===== src/rtl/btn_scan_ctrl_pkg.sv =====
// Shared constants and scan FSM state for the pushbutton debounce controller.
package btn_pkg;

  localparam int N_BTN_DEF      = 4;
  localparam int TICK_DIV_DEF   = 100000;
  localparam int SAMPLES_DEF    = 8;
  localparam int REPEAT_DLY_DEF = 500;
  localparam int REPEAT_PER_DEF = 100;

  typedef enum logic [0:0] {
    IDLE = 1'b0,
    SCAN = 1'b1
  } scan_state_t;

  // Index width that stays legal for a single-button build.
  function automatic int idx_width(input int n);
    return (n > 1) ? $clog2(n) : 1;
  endfunction

endpackage


===== src/rtl/btn_scan_ctrl_if.sv =====
// Button pins in, debounced level and event pulses out.
interface btn_scan_ctrl_if
  import btn_pkg::*;
#(
  parameter int N_BTN = N_BTN_DEF
);

  logic             en;
  logic [N_BTN-1:0] btn_in;
  logic [N_BTN-1:0] btn_level;
  logic [N_BTN-1:0] btn_press;
  logic [N_BTN-1:0] btn_release;
  logic [N_BTN-1:0] btn_repeat;
  logic             tick;

  modport master (
    output en, btn_in,
    input  btn_level, btn_press, btn_release, btn_repeat, tick
  );

  modport slave (
    input  en, btn_in,
    output btn_level, btn_press, btn_release, btn_repeat, tick
  );

endinterface


===== src/rtl/btn_scan_ctrl_tick_gen.sv =====
// Free-running sample tick divider; parked at zero while disabled.
module tick_gen
  import btn_pkg::*;
#(
  parameter int TICK_DIV = TICK_DIV_DEF
) (
  input  logic clk,
  input  logic rst,
  input  logic en,
  output logic tick
);

  localparam int               CNT_W    = $clog2(TICK_DIV);
  localparam logic [CNT_W-1:0] CNT_LAST = CNT_W'(TICK_DIV - 1);

  logic [CNT_W-1:0] cnt_q, cnt_d;

  always_comb begin
    tick  = en && (cnt_q == CNT_LAST);
    cnt_d = cnt_q + CNT_W'(1);
    if (!en || tick) begin
      cnt_d = '0;
    end
  end

  always_ff @(posedge clk) begin
    if (rst) begin
      cnt_q <= '0;
    end else begin
      cnt_q <= cnt_d;
    end
  end

endmodule


===== src/rtl/btn_scan_ctrl.sv =====
// Time-multiplexed debounce and auto-repeat for N_BTN pushbuttons: one button
// is serviced per cycle in the scan that follows each sample tick.
module btn_scan_ctrl
  import btn_pkg::*;
#(
  parameter int N_BTN      = N_BTN_DEF,
  parameter int TICK_DIV   = TICK_DIV_DEF,
  parameter int SAMPLES    = SAMPLES_DEF,
  parameter int REPEAT_DLY = REPEAT_DLY_DEF,
  parameter int REPEAT_PER = REPEAT_PER_DEF
) (
  input logic            clk,
  input logic            rst,
  btn_scan_ctrl_if.slave bus
);

  localparam int                HOLD_W      = $clog2(REPEAT_DLY + 1);
  localparam int                IDX_W       = idx_width(N_BTN);
  localparam logic [HOLD_W-1:0] HOLD_MAX    = HOLD_W'(REPEAT_DLY);
  localparam logic [HOLD_W-1:0] HOLD_RELOAD = HOLD_W'(REPEAT_DLY - REPEAT_PER);
  localparam logic [IDX_W-1:0]  IDX_LAST    = IDX_W'(N_BTN - 1);

  logic [N_BTN-1:0]   sync1_q, sync2_q;
  logic [SAMPLES-1:0] hist_q [N_BTN];
  logic [SAMPLES-1:0] hist_d [N_BTN];
  logic [HOLD_W-1:0]  hold_q [N_BTN];
  logic [HOLD_W-1:0]  hold_d [N_BTN];
  logic [N_BTN-1:0]   level_q, level_d;
  logic [N_BTN-1:0]   press_q, press_d;
  logic [N_BTN-1:0]   release_q, release_d;
  logic [N_BTN-1:0]   repeat_q, repeat_d;
  scan_state_t        state_q, state_d;
  logic [IDX_W-1:0]   idx_q, idx_d;
  logic               service;
  logic               tick;
  logic [SAMPLES-1:0] hist_new;
  logic [HOLD_W-1:0]  hold_inc;

  tick_gen #(
    .TICK_DIV(TICK_DIV)
  ) u_tick_gen (
    .clk (clk),
    .rst (rst),
    .en  (bus.en),
    .tick(tick)
  );

  // A scan always runs to completion; en only gates the tick that starts one.
  always_comb begin
    state_d = state_q;
    idx_d   = idx_q;
    service = 1'b0;
    case (state_q)
      IDLE: begin
        if (tick) begin
          state_d = SCAN;
          idx_d   = '0;
        end
      end
      SCAN: begin
        service = 1'b1;
        if (idx_q == IDX_LAST) begin
          state_d = IDLE;
          idx_d   = '0;
        end else begin
          idx_d = idx_q + IDX_W'(1);
        end
      end
      default: state_d = IDLE;
    endcase
  end

  always_comb begin
    level_d   = level_q;
    press_d   = '0;
    release_d = '0;
    repeat_d  = '0;
    hist_new  = '0;
    hold_inc  = '0;
    for (int i = 0; i < N_BTN; i++) begin
      hist_d[i] = hist_q[i];
      hold_d[i] = hold_q[i];
      hist_new  = (hist_q[i] << 1) | SAMPLES'(sync2_q[i]);
      hold_inc  = hold_q[i] + HOLD_W'(1);
      if (service && (idx_q == IDX_W'(i))) begin
        hist_d[i] = hist_new;
        if (!level_q[i]) begin
          if (&hist_new) begin
            level_d[i] = 1'b1;
            press_d[i] = 1'b1;
          end
        end else if (~|hist_new) begin
          // Release wins over a repeat that would land in the same slot.
          level_d[i]   = 1'b0;
          release_d[i] = 1'b1;
          hold_d[i]    = '0;
        end else if (hold_inc == HOLD_MAX) begin
          repeat_d[i] = 1'b1;
          hold_d[i]   = HOLD_RELOAD;
        end else begin
          hold_d[i] = hold_inc;
        end
      end
    end
  end

  always_ff @(posedge clk) begin
    if (rst) begin
      sync1_q   <= '0;
      sync2_q   <= '0;
      level_q   <= '0;
      press_q   <= '0;
      release_q <= '0;
      repeat_q  <= '0;
      state_q   <= IDLE;
      idx_q     <= '0;
      for (int i = 0; i < N_BTN; i++) begin
        hist_q[i] <= '0;
        hold_q[i] <= '0;
      end
    end else begin
      sync1_q   <= bus.btn_in;
      sync2_q   <= sync1_q;
      level_q   <= level_d;
      press_q   <= press_d;
      release_q <= release_d;
      repeat_q  <= repeat_d;
      state_q   <= state_d;
      idx_q     <= idx_d;
      for (int i = 0; i < N_BTN; i++) begin
        hist_q[i] <= hist_d[i];
        hold_q[i] <= hold_d[i];
      end
    end
  end

  assign bus.btn_level   = level_q;
  assign bus.btn_press   = press_q;
  assign bus.btn_release = release_q;
  assign bus.btn_repeat  = repeat_q;
  assign bus.tick        = tick;

endmodule

===== src/flat_wrapper.sv =====
// flat-port wrapper written by rule: the top's interface ports become plain ports
module btn_scan_ctrl_flat import btn_pkg::*;
#(
  parameter int N_BTN      = N_BTN_DEF,
  parameter int TICK_DIV   = TICK_DIV_DEF,
  parameter int SAMPLES    = SAMPLES_DEF,
  parameter int REPEAT_DLY = REPEAT_DLY_DEF,
  parameter int REPEAT_PER = REPEAT_PER_DEF
)
  (clk, rst, bus_en, bus_btn_in, bus_btn_level, bus_btn_press, bus_btn_release, bus_btn_repeat, bus_tick);
  btn_scan_ctrl_if #(.N_BTN(N_BTN)) bus_i ();
  input logic clk;
  input logic rst;
  input wire logic [$bits(bus_i.en)-1:0] bus_en;
  input wire logic [$bits(bus_i.btn_in)-1:0] bus_btn_in;
  output wire logic [$bits(bus_i.btn_level)-1:0] bus_btn_level;
  output wire logic [$bits(bus_i.btn_press)-1:0] bus_btn_press;
  output wire logic [$bits(bus_i.btn_release)-1:0] bus_btn_release;
  output wire logic [$bits(bus_i.btn_repeat)-1:0] bus_btn_repeat;
  output wire logic [$bits(bus_i.tick)-1:0] bus_tick;
  assign bus_i.en = bus_en;
  assign bus_i.btn_in = bus_btn_in;
  assign bus_btn_level = bus_i.btn_level;
  assign bus_btn_press = bus_i.btn_press;
  assign bus_btn_release = bus_i.btn_release;
  assign bus_btn_repeat = bus_i.btn_repeat;
  assign bus_tick = bus_i.tick;
  btn_scan_ctrl #(.N_BTN(N_BTN), .TICK_DIV(TICK_DIV), .SAMPLES(SAMPLES), .REPEAT_DLY(REPEAT_DLY), .REPEAT_PER(REPEAT_PER)) u_core (.clk(clk), .rst(rst), .bus(bus_i));
endmodule

===== config.mk =====
export PLATFORM = asap7
export DESIGN_NAME = btn_scan_ctrl_flat
export DESIGN_NICKNAME = d
export VERILOG_FILES = /design/src/rtl/btn_scan_ctrl_pkg.sv /design/src/rtl/btn_scan_ctrl_if.sv /design/src/rtl/btn_scan_ctrl_tick_gen.sv /design/src/rtl/btn_scan_ctrl.sv /design/src/flat_wrapper.sv
export SDC_FILE = /design/constraint.sdc
export NUM_CORES = 1
export LEC_CHECK = 0
export BUFFER_PORTS_ARGS = -buffer_cell BUFx2_ASAP7_75t_R
export CAP_MARGIN = 20
export CORE_MARGIN = 1
export CORE_UTILIZATION = 45
export CORNER = TC
export DETAILED_ROUTE_END_ITERATION = 12
export PLACE_DENSITY = 0.73
export REMOVE_ABC_BUFFERS = 1
export SLEW_MARGIN = 20
export SYNTH_ARGS = -nofsm -noshare
export SYNTH_HDL_FRONTEND = slang
export SYNTH_SLANG_ARGS = --single-unit

===== constraint.sdc =====
# times in ps, capacitances in fF
create_clock -name clk -period 280 [get_ports clk]
set_input_delay 56 -clock clk [delete_from_list [all_inputs] [get_ports clk]]
set_output_delay 56 -clock clk [all_outputs]
set_load 5 [all_outputs]

==> results.txt, run 1 <==
The worst setup path is captured at an output port. The length in cells of the worst reg-to-reg path works out to 6. The critical path goes through OR5x1 -> BUFx3 -> OR5x1 -> NOR2x1 -> BUFx3.

The setup path with the least slack is of type reg -> out. The critical path contains buffers and inverters numbering 2 combined. Summing the areas of all and, or, nand and nor instances in the mapped netlist gives 32.0% of the synthesized area. The maximum number of pins on one net before global-route repair is 52, and the worst endpoint data arrival time is 286 ps.

Most frequent standard cell in the layout excluding fill and tap cells: DFFHQNx1. The total via count in the routed design is 4615, and the pin slew with the least headroom to its limit is 80.8 ps. The synthesis warning total came out at 1. The clock tree root buffer cell was BUFx4. Dividing the detail-routed wire length by the instance count gives 1.65 µm.

The total area of sequential cells was 31.5 µm²; the routability-driven placement congestion ratio was 0.532. Once the floorplan was initialized, standard cells occupied 45.5% of the core. The number of placed I/O pins was 24.

The average via count per standard cell was 6.80. For the least setup slack across all paths after layout, the log shows -61.7 ps. The largest single stage delay on the critical path is 57 ps. Counting along the longest clock path gives a buffer depth of 2.

The diode insertion count for antenna repair is 0. Across all hold checks on the routed design, the worst slack comes to 4.75 ps. The area fraction in compound gates after synthesis is 13.1%. Most used routing layer: M2.

The type of origin of the critical path was a register. The mean instance size in the synthesized netlist came out at 0.133 µm². Of all nets on the critical path, the largest fanout is 2.

The run gives 130 as the initial detailed-routing violation count. Timing would allow up to 2930 MHz. The length of the first detailed-routing pass in iterations was 4. The first global-routing pass estimated 1910 µm of wire. Across the run, the number of max-cap violations was 0. The number of global-route vias before repair came out at 4506. The sum of routed wire length over all layers is 1120 µm, and the maximum level of the CTS H-tree is 3. The hold violation count in the final report was 0. The total area inside the core boundary comes to 155 µm². Critical register-to-register path startpoint: u_core.u_tick_gen.cnt_q[0].

The run finished, with violations left. After synthesis, flip-flops and latches occupy 44.7% of the total area. Of the total synthesized cell area, the portion taken by XOR and XNOR cells is 3.45%.

TritonCTS built the clock tree. The path with the worst hold slack has its endpoint at u_core.sync1_q[0]. In this run the tool buffered the top-level ports with 23 buffer cells. The run gives 591 as the post-layout net count.

From synthesis to final layout, the design area changed by 11.2%. The clock slew at the register clock pins of the worst setup and hold paths is 28 ps, and the area of the die is 211 µm². The filler cells instantiated in the layout total 745.

Dividing total power by cell area gives a power density of 8780 mW/mm². Setup repair after global routing could not meet its margin everywhere. After synthesis, the largest family of logic cells by area is simple AND/OR/NAND/NOR gates. The horizontal extent of the die is 14.5 µm. The worst-case IR drop observed on VDD is 0.00334 V. In this run, synthesis produced a sequential element count of 108. The run gives 70.5 µm² as the mapped cell area.

Clock tree synthesis inserted a total of 9 buffers. The final critical path takes up 122% of the cycle. Global routing consumed, on the M3 layer, 14.2% of the routing resources.

The hold buffer count at cts was 0. In this run the most critical hold path is launched from bus_btn_in[0]. The startpoint of the worst setup timing path was u_core.u_tick_gen.cnt_q[0]. For this run, the total global-route usage over all layers was measured as 6.69%. Overall power consumption after layout is estimated at 688 µW. The worst pin sits at a relative slew slack of 74.7%. Global routing consumed, on the M4 layer, 2.32% of the routing resources. The number of cell rows came out at 46. On the critical path, the stage with the largest delay is an instance of DFFHQNx1. The number of stages on the worst hold path came out at 2. Grouping stages by cell kind, the critical path spends the most delay in simple AND/OR/NAND/NOR gates. Setup violations remaining at the end of the flow were counted as 18. Data on the critical path is required at its endpoint by 224 ps. Cells with a size suffix above 1 make up 30.8% of the layout.

The clock insertion delay at the later pin of the skew report is 66 ps, and the number of different library cells in the post-synthesis netlist is 33. The tools report the number of max-slew violations in the final report as 0. The tools report the capture point of the worst reg-to-reg path as u_core.u_tick_gen.cnt_q[1]. The run gives 108 as the clock sink count. The setup slack on the worst flop-to-flop path came out at -15 ps. In this run the vertical extent of the chip is 14.5 µm.

The adder and majority cell fraction of the synthesized area is 0%. For this design the static power due to leakage is 0.0768 µW. Across the routed clock network, the largest skew measured is 4.97 ps.

The post-synthesis cell count was 531. The footprint of the multi-input gates came out at 34.2 µm². The checks that failed: setup timing. The final global-route overflow total was 0; the core occupancy in the finished layout was 50.6%.

After legalization and detailed placement, the total HPWL measured 798 µm. Predominant post-synthesis flop cell: DFFHQNx1. Share of flip-flops with an asynchronous set or reset: 0%. In the routed design, unresolved DRC markers number 0. The tools report the M2 routing resource usage after global routing as 14.5%.

In the layout the commonest cells are 108 x DFFHQNx1, 65 x INVx1, 53 x NAND2x1. The run gives 0 as the final antenna-violating net count. For the finished layout, the period the worst path requires is 342 ps. The worst hold path belongs to the class in -> reg.
logic make-up after synthesis:
family          Yosys count
buf+inv                  90
xor+xnor                 15
simple gates            240
flops                   108
compound gates           78
flip-flops by register name, summed over array words and instances (netlist names):
name,count
u_core.bus.btn_level,4
u_core.sync1_q,4
u_core.sync2_q,4
u_core.idx_q,2
u_core.hold_q,36
u_core.u_tick_gen.cnt_q,17
u_core.state_q,1
u_core.bus.btn_repeat,4
u_core.bus.btn_release,4
u_core.bus.btn_press,4
u_core.hist_q,28
Yosys cell counts (all sizes together) (5+ instances only):
master,instances,area share (%)
OR5,16,2.6
XNOR2,5,1.2
AND4,8,1.2
OR2,18,2.2
AOI211,5,1.2
AND5,6,0.99
OA211,33,5.5
BUF,24,2.7
AND2,22,3.0
AND3,32,4.1
OR4,22,3.2
OAI21,10,1.7
NAND2,53,6.6
OA21,8,1.2
DFFHQN,108,45
AO21,8,0.99
NOR2,31,3.8
AOI21,7,1.2
XOR2,10,2.3
INV,66,4.1
OR3,29,3.6
repair_timing:
action                                  4_1_cts  5_1_grt
setup buffers                                 2        1
endpoints found under the setup margin       18       21
gates resized for setup                       1        1
pin swaps                                    12        5
per-layer routing:
metal  wire, µm  share of wire, %  vias to the layer above
M3          582                52                      196
M6            0                 0                        0
M4           69               6.2                       20
M2          453                40                     2473
M1            -                 -                     1926
M7            0                 0                        -
M5           16               1.4                        0
metrics by stage:
stage,worst slack (ps),setup TNS [ps],instance area [µm²],std cells
floorplan,-38.8,-365,68.6,507
global placement,-0.774,-1.37,76.8,663
detailed placement,-4.07,-18.3,76.8,663
CTS,-63.6,-204,78.3,679
global route,-70.5,-288,78.4,679
finish,-61.7,-190,78.4,679
power by group:
group          internal [µW]  switching [µW]
Clock                   74.8             139
Sequential               454            1.16
Combinational           6.45            12.1
worst max path at each step:
stage / to / slack, ps / cells past startpoint
after floorplan: u_core.hold_q[3][8] / -39 / 5
after global placement: bus_tick / -0.8 / 5
after detailed placement: u_core.u_tick_gen.cnt_q[14] / -4 / 5
after CTS: bus_tick / -64 / 5
after global routing: bus_tick / -70 / 5
final: bus_tick / -62 / 5
cell type report:
| cell class | instances | share of cell area (%) |
|---|---|---|
| clock buffers | 12 | 1.51 |
| multi-input cells | 333 | 43.6 |
| well taps | 92 | 3.42 |
| inverters | 66 | 3.70 |
| repair buffers | 66 | 7.40 |
| clock inverters | 2 | 0.186 |
| flip-flops and latches | 108 | 40.2 |
No activity file was read; power rests on OpenSTA's default activity.
==> inputs of run 2 (changes only) <==
- SETUP_SLACK_MARGIN: default -> 40.0
==> results.txt, run 2 (synthesis gave the netlist of run 1 again) <==
The worst ir drop on vdd is 0.00337 V, and the signed area change from the synthesized netlist to the final layout is 20.9%. The worst setup path is launched from a register. The analysis attributes to cell leakage a power of 0.0924 µW.

After detailed routing, the average wire length per cell comes to 1.69 µm. CTS built an H-tree with a depth of 3. Power comes to 692 µW.

The library cell used most frequently in the layout, excluding fill and tap cells, is DFFHQNx1. The number of max-cap violations came out at 0. The library cells used most frequently in the layout, excluding fill and tap cells, are 106 x DFFHQNx1, 71 x BUFx3, 62 x INVx1. STA puts the critical path data arrival time at 289 ps. For this run, the post-layout net count is 640. At the placement stage, the worst setup path has a slack of -4.07 ps. Entering global routing, the biggest net connects 52 pins.

The area of the die is 211 µm². The class of the worst hold path was in -> reg. The critical path goes through OR5x1 -> BUFx3 -> OR5x1 -> NOR2x1 -> BUFx3. After floorplanning, the core was sized to cover 155 µm².

Of the cells placed in the final design, the portion with a size suffix greater than 1 is 39.5%. The total global routing track utilization came out at 7.13%. The endpoint kind of the worst setup timing path was an output port.

Clock-pin slew was measured on the worst setup and hold paths at 30 ps. Headroom to the max-slew limit came out at 78.9%. The largest single stage delay on the critical path is 57 ps. The sum of routed wire length over all layers was 1230 µm; the global-route wire length before repair was 2030 µm.

At the pin with the least slew margin, the transition time is 67.7 ps. Once detailed placement completed, the half-perimeter wirelength came to 798 µm. The number of global-route vias before repair came out at 4750. The run gives 18 as the total of endpoints with negative setup slack in the final report. The largest registers in the layout are u_core.hold_q x36, u_core.hist_q x28, u_core.u_tick_gen.cnt_q x17. Counting instances, the worst hold path has a depth of 2.

The length of the first detailed-routing pass in iterations is 4. The checks that failed: setup timing. The detailed router finished its first iteration with 119 violations.

For this design, the sink count on the clock tree is 108. The core occupancy in the finished layout is 55.0%. After global routing the overflow that remains totals 0. Dividing the detail-routed via count by the number of cells gives 6.70.

In this run the count of I/O pins placed on the die edge is 24. The shortest clock period the worst path allows after layout came out at 345 ps. The maximum clock frequency was 2900 MHz. Overall die height: 14.5 µm. Buffers inserted during clock tree synthesis total 9. The initial core utilization is 45.5%. In the routed design, unresolved DRC markers number 0. The detail route stage leaves a number of antenna-violating nets equal to 0. Setup repair after global routing could not meet its margin everywhere. For the worst-skew pair, the clock arrives at the later sink with an insertion delay of 66 ps. The clock tree root buffer cell is BUFx4. The maximum buffer depth of the clock tree was 2; the total via count in the routed design was 4878.

Summing all placed instances gives a cell area of 76.8 µm². The flip-flop count of the largest register after layout was 36. Family with the most delay on the worst path: simple AND/OR/NAND/NOR gates. The number of cells on the worst reg-to-reg path is 9. The routability-driven placement congestion ratio was 0.532.

The flow ran to the end, but the final reports show violations. The number of max-slew violations in the final report is 0, and the final total negative setup slack is -167 ps. Together, buffers and inverters on the worst path number 2. Power spread over the standard cell area amounts to 8110 mW/mm².

The largest register by flop count is u_core.hold_q. The diode insertion count for antenna repair was 0. The maximum fanout count along the critical path works out to 2. Cell count along the critical path: 5. The hold violation count in the final report is 0. By startpoint and endpoint, the worst setup path is classified as reg -> out.

The cell with the largest stage delay on the worst path is DFFHQNx1. In the finished design, the share of the clock period the worst path needs comes to 123%. The tools report the least setup slack across all paths after layout as -64.6 ps. TritonCTS built the clock tree. The floorplan has 46 rows.

STA puts the critical path data required time at 224 ps. Count of port buffers added during placement: 23. The finished cells cover 85.2 µm². Horizontal extent of the die: 14.5 µm. Clock skew on the completed layout was measured at 4.89 ps.
-- run 2: changes by cell type in the layout (fill, tap and decap cells not counted), sizes merged --
cell   before  now
OR4        22   23
BUF        78  124
OA211      33   35
-- run 2: what timing repair did --
item	in CTS	in global routing
setup buffers	34	14
pin swaps	46	44
resized for setup	30	27
hold buffers	0	0
endpoints found under the setup margin	58	71
cloned	1	2
-- run 2: worst paths after layout --
kind                  endpoint  slack, ps                        from
min          u_core.sync1_q[0]          4               bus_btn_in[0]
max reg2reg    u_core.idx_q[0]        -14  u_core.u_tick_gen.cnt_q[0]
max                   bus_tick        -65  u_core.u_tick_gen.cnt_q[0]
min reg2reg  u_core.sync2_q[3]         45           u_core.sync1_q[3]
-- run 2: power by group --
group          total (µW)  switching (µW)  leakage, µW  internal (µW)
Combinational        20.8            13.0       0.0671           7.72
Clock                 215             140      0.00150           74.9
Sequential            456            1.13       0.0238            454
Total                 692             155       0.0924            537
-- run 2: layer usage --
layer,wire length (µm),part of all wire (%),vias up,global-route usage [%]
M1,-,-,2034,-
M2,477,39,2651,15.2
M3,659,54,170,15.5
M4,71,5.8,23,2.30
M5,18,1.5,0,1.30
M6,0,0,0,0
M7,0,0,-,0
-- run 2: area by class of cell --
class	instances	area, µm²
inverters	66	2.95
clock buffers	12	1.18
multi-input cells	336	35.8
well taps	92	2.68
flip-flops and latches	108	31.5
clock inverters	2	0.146
fillers	729	69.7
repair buffers	112	11.0
-- run 2: stage by stage --
| step | hold slack, ps | cells |
|---|---|---|
| global route | 0.171 | 728 |
| CTS | 2.12 | 712 |
| finish | 3.58 | 728 |
| floorplan | 47.7 | 507 |
| detailed placement | 49.2 | 663 |
| global placement | 49.3 | 663 |
==> inputs of run 3 (changes only) <==
- CORE_UTILIZATION: 45 -> 55
- PLACE_DENSITY: 0.73 -> 0.84
==> results.txt, run 3 (synthesis gave the netlist of run 1 again) <==
Length in cells of the worst reg-to-reg path: 5. Measured along the x axis, the die boundary spans 13.3 µm. TritonCTS built the clock tree. Relative to the synthesized area, the layout overhead comes to 22.7%. The number of max-cap violations was 0. The largest clock skew in the final design was 5.86 ps; the power density of the placed cells was 9460 mW/mm².

Input and output buffers added on the ports amount to 23. Setup slack on the worst flop-to-flop path: -9 ps. Clock tree synthesis selected as its root buffer the cell BUFx4. After global routing the overflow that remains totals 0.

The checks that failed: setup timing. The H-tree was split into 3 levels. Clock tree synthesis found a total of 108 sinks.

The most frequent standard cell in the layout excluding fill and tap cells was DFFHQNx1. The run gives 4 as the length of the first detailed-routing pass in iterations. In this run the worst path has a maximum fanout of 2.

For the hold violation count in the final report, the log shows 0. Prior to clock tree synthesis, the placed netlist has a worst setup slack of -4.38 ps. Global routing used 8.42% of the available tracks across all layers. The number of buffers added by the clock tree synthesis step is 9. The DRC violations left is 0, and the area of the placeable core is 125 µm². The repair_antennas step left the layout with diodes totalling 0.

Measured against its own limit, the worst slew margin works out to 80.1%. In the final layout, the share of cells above drive strength 1 is 40.2%. Pin slew with the least headroom to its limit: 63.6 ps.

Class of the worst hold path: in -> reg. The wire-length estimate of the detail-placed layout is 788 µm. The largest registers in the layout are u_core.hold_q x36, u_core.hist_q x28, u_core.u_tick_gen.cnt_q x17.

In the layout the commonest cells are 107 x DFFHQNx1, 75 x BUFx3, 63 x INVx1. The run gives 0.0933 µW as the leakage power summed over all cells. The timing endpoint of the critical path was bus_tick.

The routability-driven placement congestion ratio is 0.547, and the number of stages on the worst hold path is 3. In this run the critical register-to-register path is launched from u_core.u_tick_gen.cnt_q[0]. Type of origin of the critical path: a register. The logs give 290 ps for the worst endpoint data arrival time and 55 for the maximum number of pins on one net before global-route repair.

The logs give 1270 µm for the sum of routed wire length over all layers and 139 for the initial detailed-routing violation count. The die covers 177 µm². The post-route clock period utilization was 124%; the data required time of the worst path was 224 ps.

Core occupancy in the finished layout: 69.2%. For this run, the post-layout net count is 642. Once the floorplan was initialized, standard cells occupied 56.4% of the core.

The worst-case IR drop observed on VDD is 0.00854 V. The clock slew at the register clock pins of the worst setup and hold paths works out to 32 ps. The number of global-route vias before repair was 4524; the count of filler cells inserted in the layout was 515. The number of cell rows is 41.

Dividing the detail-routed wire length by the instance count gives 1.76 µm. The final-layout worst hold slack is 12.7 ps, and the total via count in the routed design is 5003. Counting flops per register, the top entry is u_core.hold_q. STA classifies the critical path endpoint as an output port. The number of max-slew violations in the final report came out at 0. Setup violations remaining at the end of the flow were counted as 12. The first global-routing pass estimated 1990 µm of wire. The maximum clock frequency was 2890 MHz. Using the TritonRoute via totals, the vias-per-cell ratio works out to 6.93. The later pin in the worst-skew pair is clocked with a latency of 70 ps.

The clock passes through at most 2 buffers. The most critical setup path has its startpoint at u_core.u_tick_gen.cnt_q[0]. The worst setup path is of the reg -> out kind.

Setup repair after global routing could not meet its margin everywhere. The tools report the final antenna-violating net count as 0. The run finished, with violations left. The register with the most flip-flops in the layout has 36 of them. The floorplan step set the die height to 13.3 µm. The number of placed I/O pins is 24. The shortest clock period the worst path allows after layout came out at 346 ps.

Capture point of the worst reg-to-reg path: u_core.u_tick_gen.cnt_q[16]. The least setup slack across all paths after layout was -66.4 ps.
==> run 3: worst min path at each step <==
stage                           start                        to
CTS                     bus_btn_in[2]         u_core.sync1_q[2]
floorplan           u_core.sync1_q[0]         u_core.sync2_q[0]
detailed placement  u_core.sync1_q[3]         u_core.sync2_q[3]
finish                            rst  u_core.bus.btn_repeat[0]
global placement    u_core.sync1_q[0]         u_core.sync2_q[0]
global route                      rst  u_core.bus.btn_repeat[0]
==> run 3: routing by layer <==
metal  up-vias  wire [µm]  part of all wire [%]  GRT usage, %
M1        2038          -                     -             -
M2        2703        471                    37          18.1
M3         233        681                    54          18.1
M4          29         89                   7.0          2.35
M5           0         26                   2.0          2.34
M6           0          0                     0             0
M7           -          0                     0             0
==> run 3: final cells by class <==
type | count | area, µm² | share of cell area [%]
Tap cell | 82 | 2.39 | 2.77
Clock inverter | 4 | 0.685 | 0.793
Sequential cell | 108 | 31.5 | 36.4
Inverter | 66 | 2.93 | 3.39
Multi-Input combinational cell | 336 | 36.1 | 41.7
Timing Repair Buffer | 114 | 10.6 | 12.3
Clock buffer | 12 | 2.23 | 2.58
==> run 3: report_power, final <==
part           internal (µW)  switching (µW)
clock network            175             166
registers                454            1.17
logic                   8.62            13.0
total                    638             180
==> run 3: critical path, cell delays in order (launching register included) <==
cell and delay [ps]:
DFFHQNx1 58, OR5x1 54, BUFx3 23, OR5x1 48
NOR2x1 14, BUFx3 25
==> run 3: what timing repair did <==
| item | in CTS | in global routing |
|---|---|---|
| gates cloned | 3 | 1 |
| endpoints found under the hold margin | 2 | 2 |
| pin swaps | 54 | 43 |
| setup endpoints to repair | 62 | 70 |
| hold buffers | 2 | 2 |
| setup buffers | 27 | 19 |
| resized for setup | 26 | 26 |
==> run 3: metrics by stage <==
| step | cell area (µm²) | instances | TNS, ps | power, µW |
|---|---|---|---|---|
| final | 86.4 | 722 | -116 | 818 |
| after global routing | 86.4 | 722 | -172 | 835 |
| after CTS | 83.2 | 700 | -91.8 | 819 |
| after detailed placement | 76.3 | 652 | -20.9 | 495 |
| after global placement | 76.3 | 652 | 0 | 494 |
| after floorplan | 68.6 | 507 | -365 | 486 |
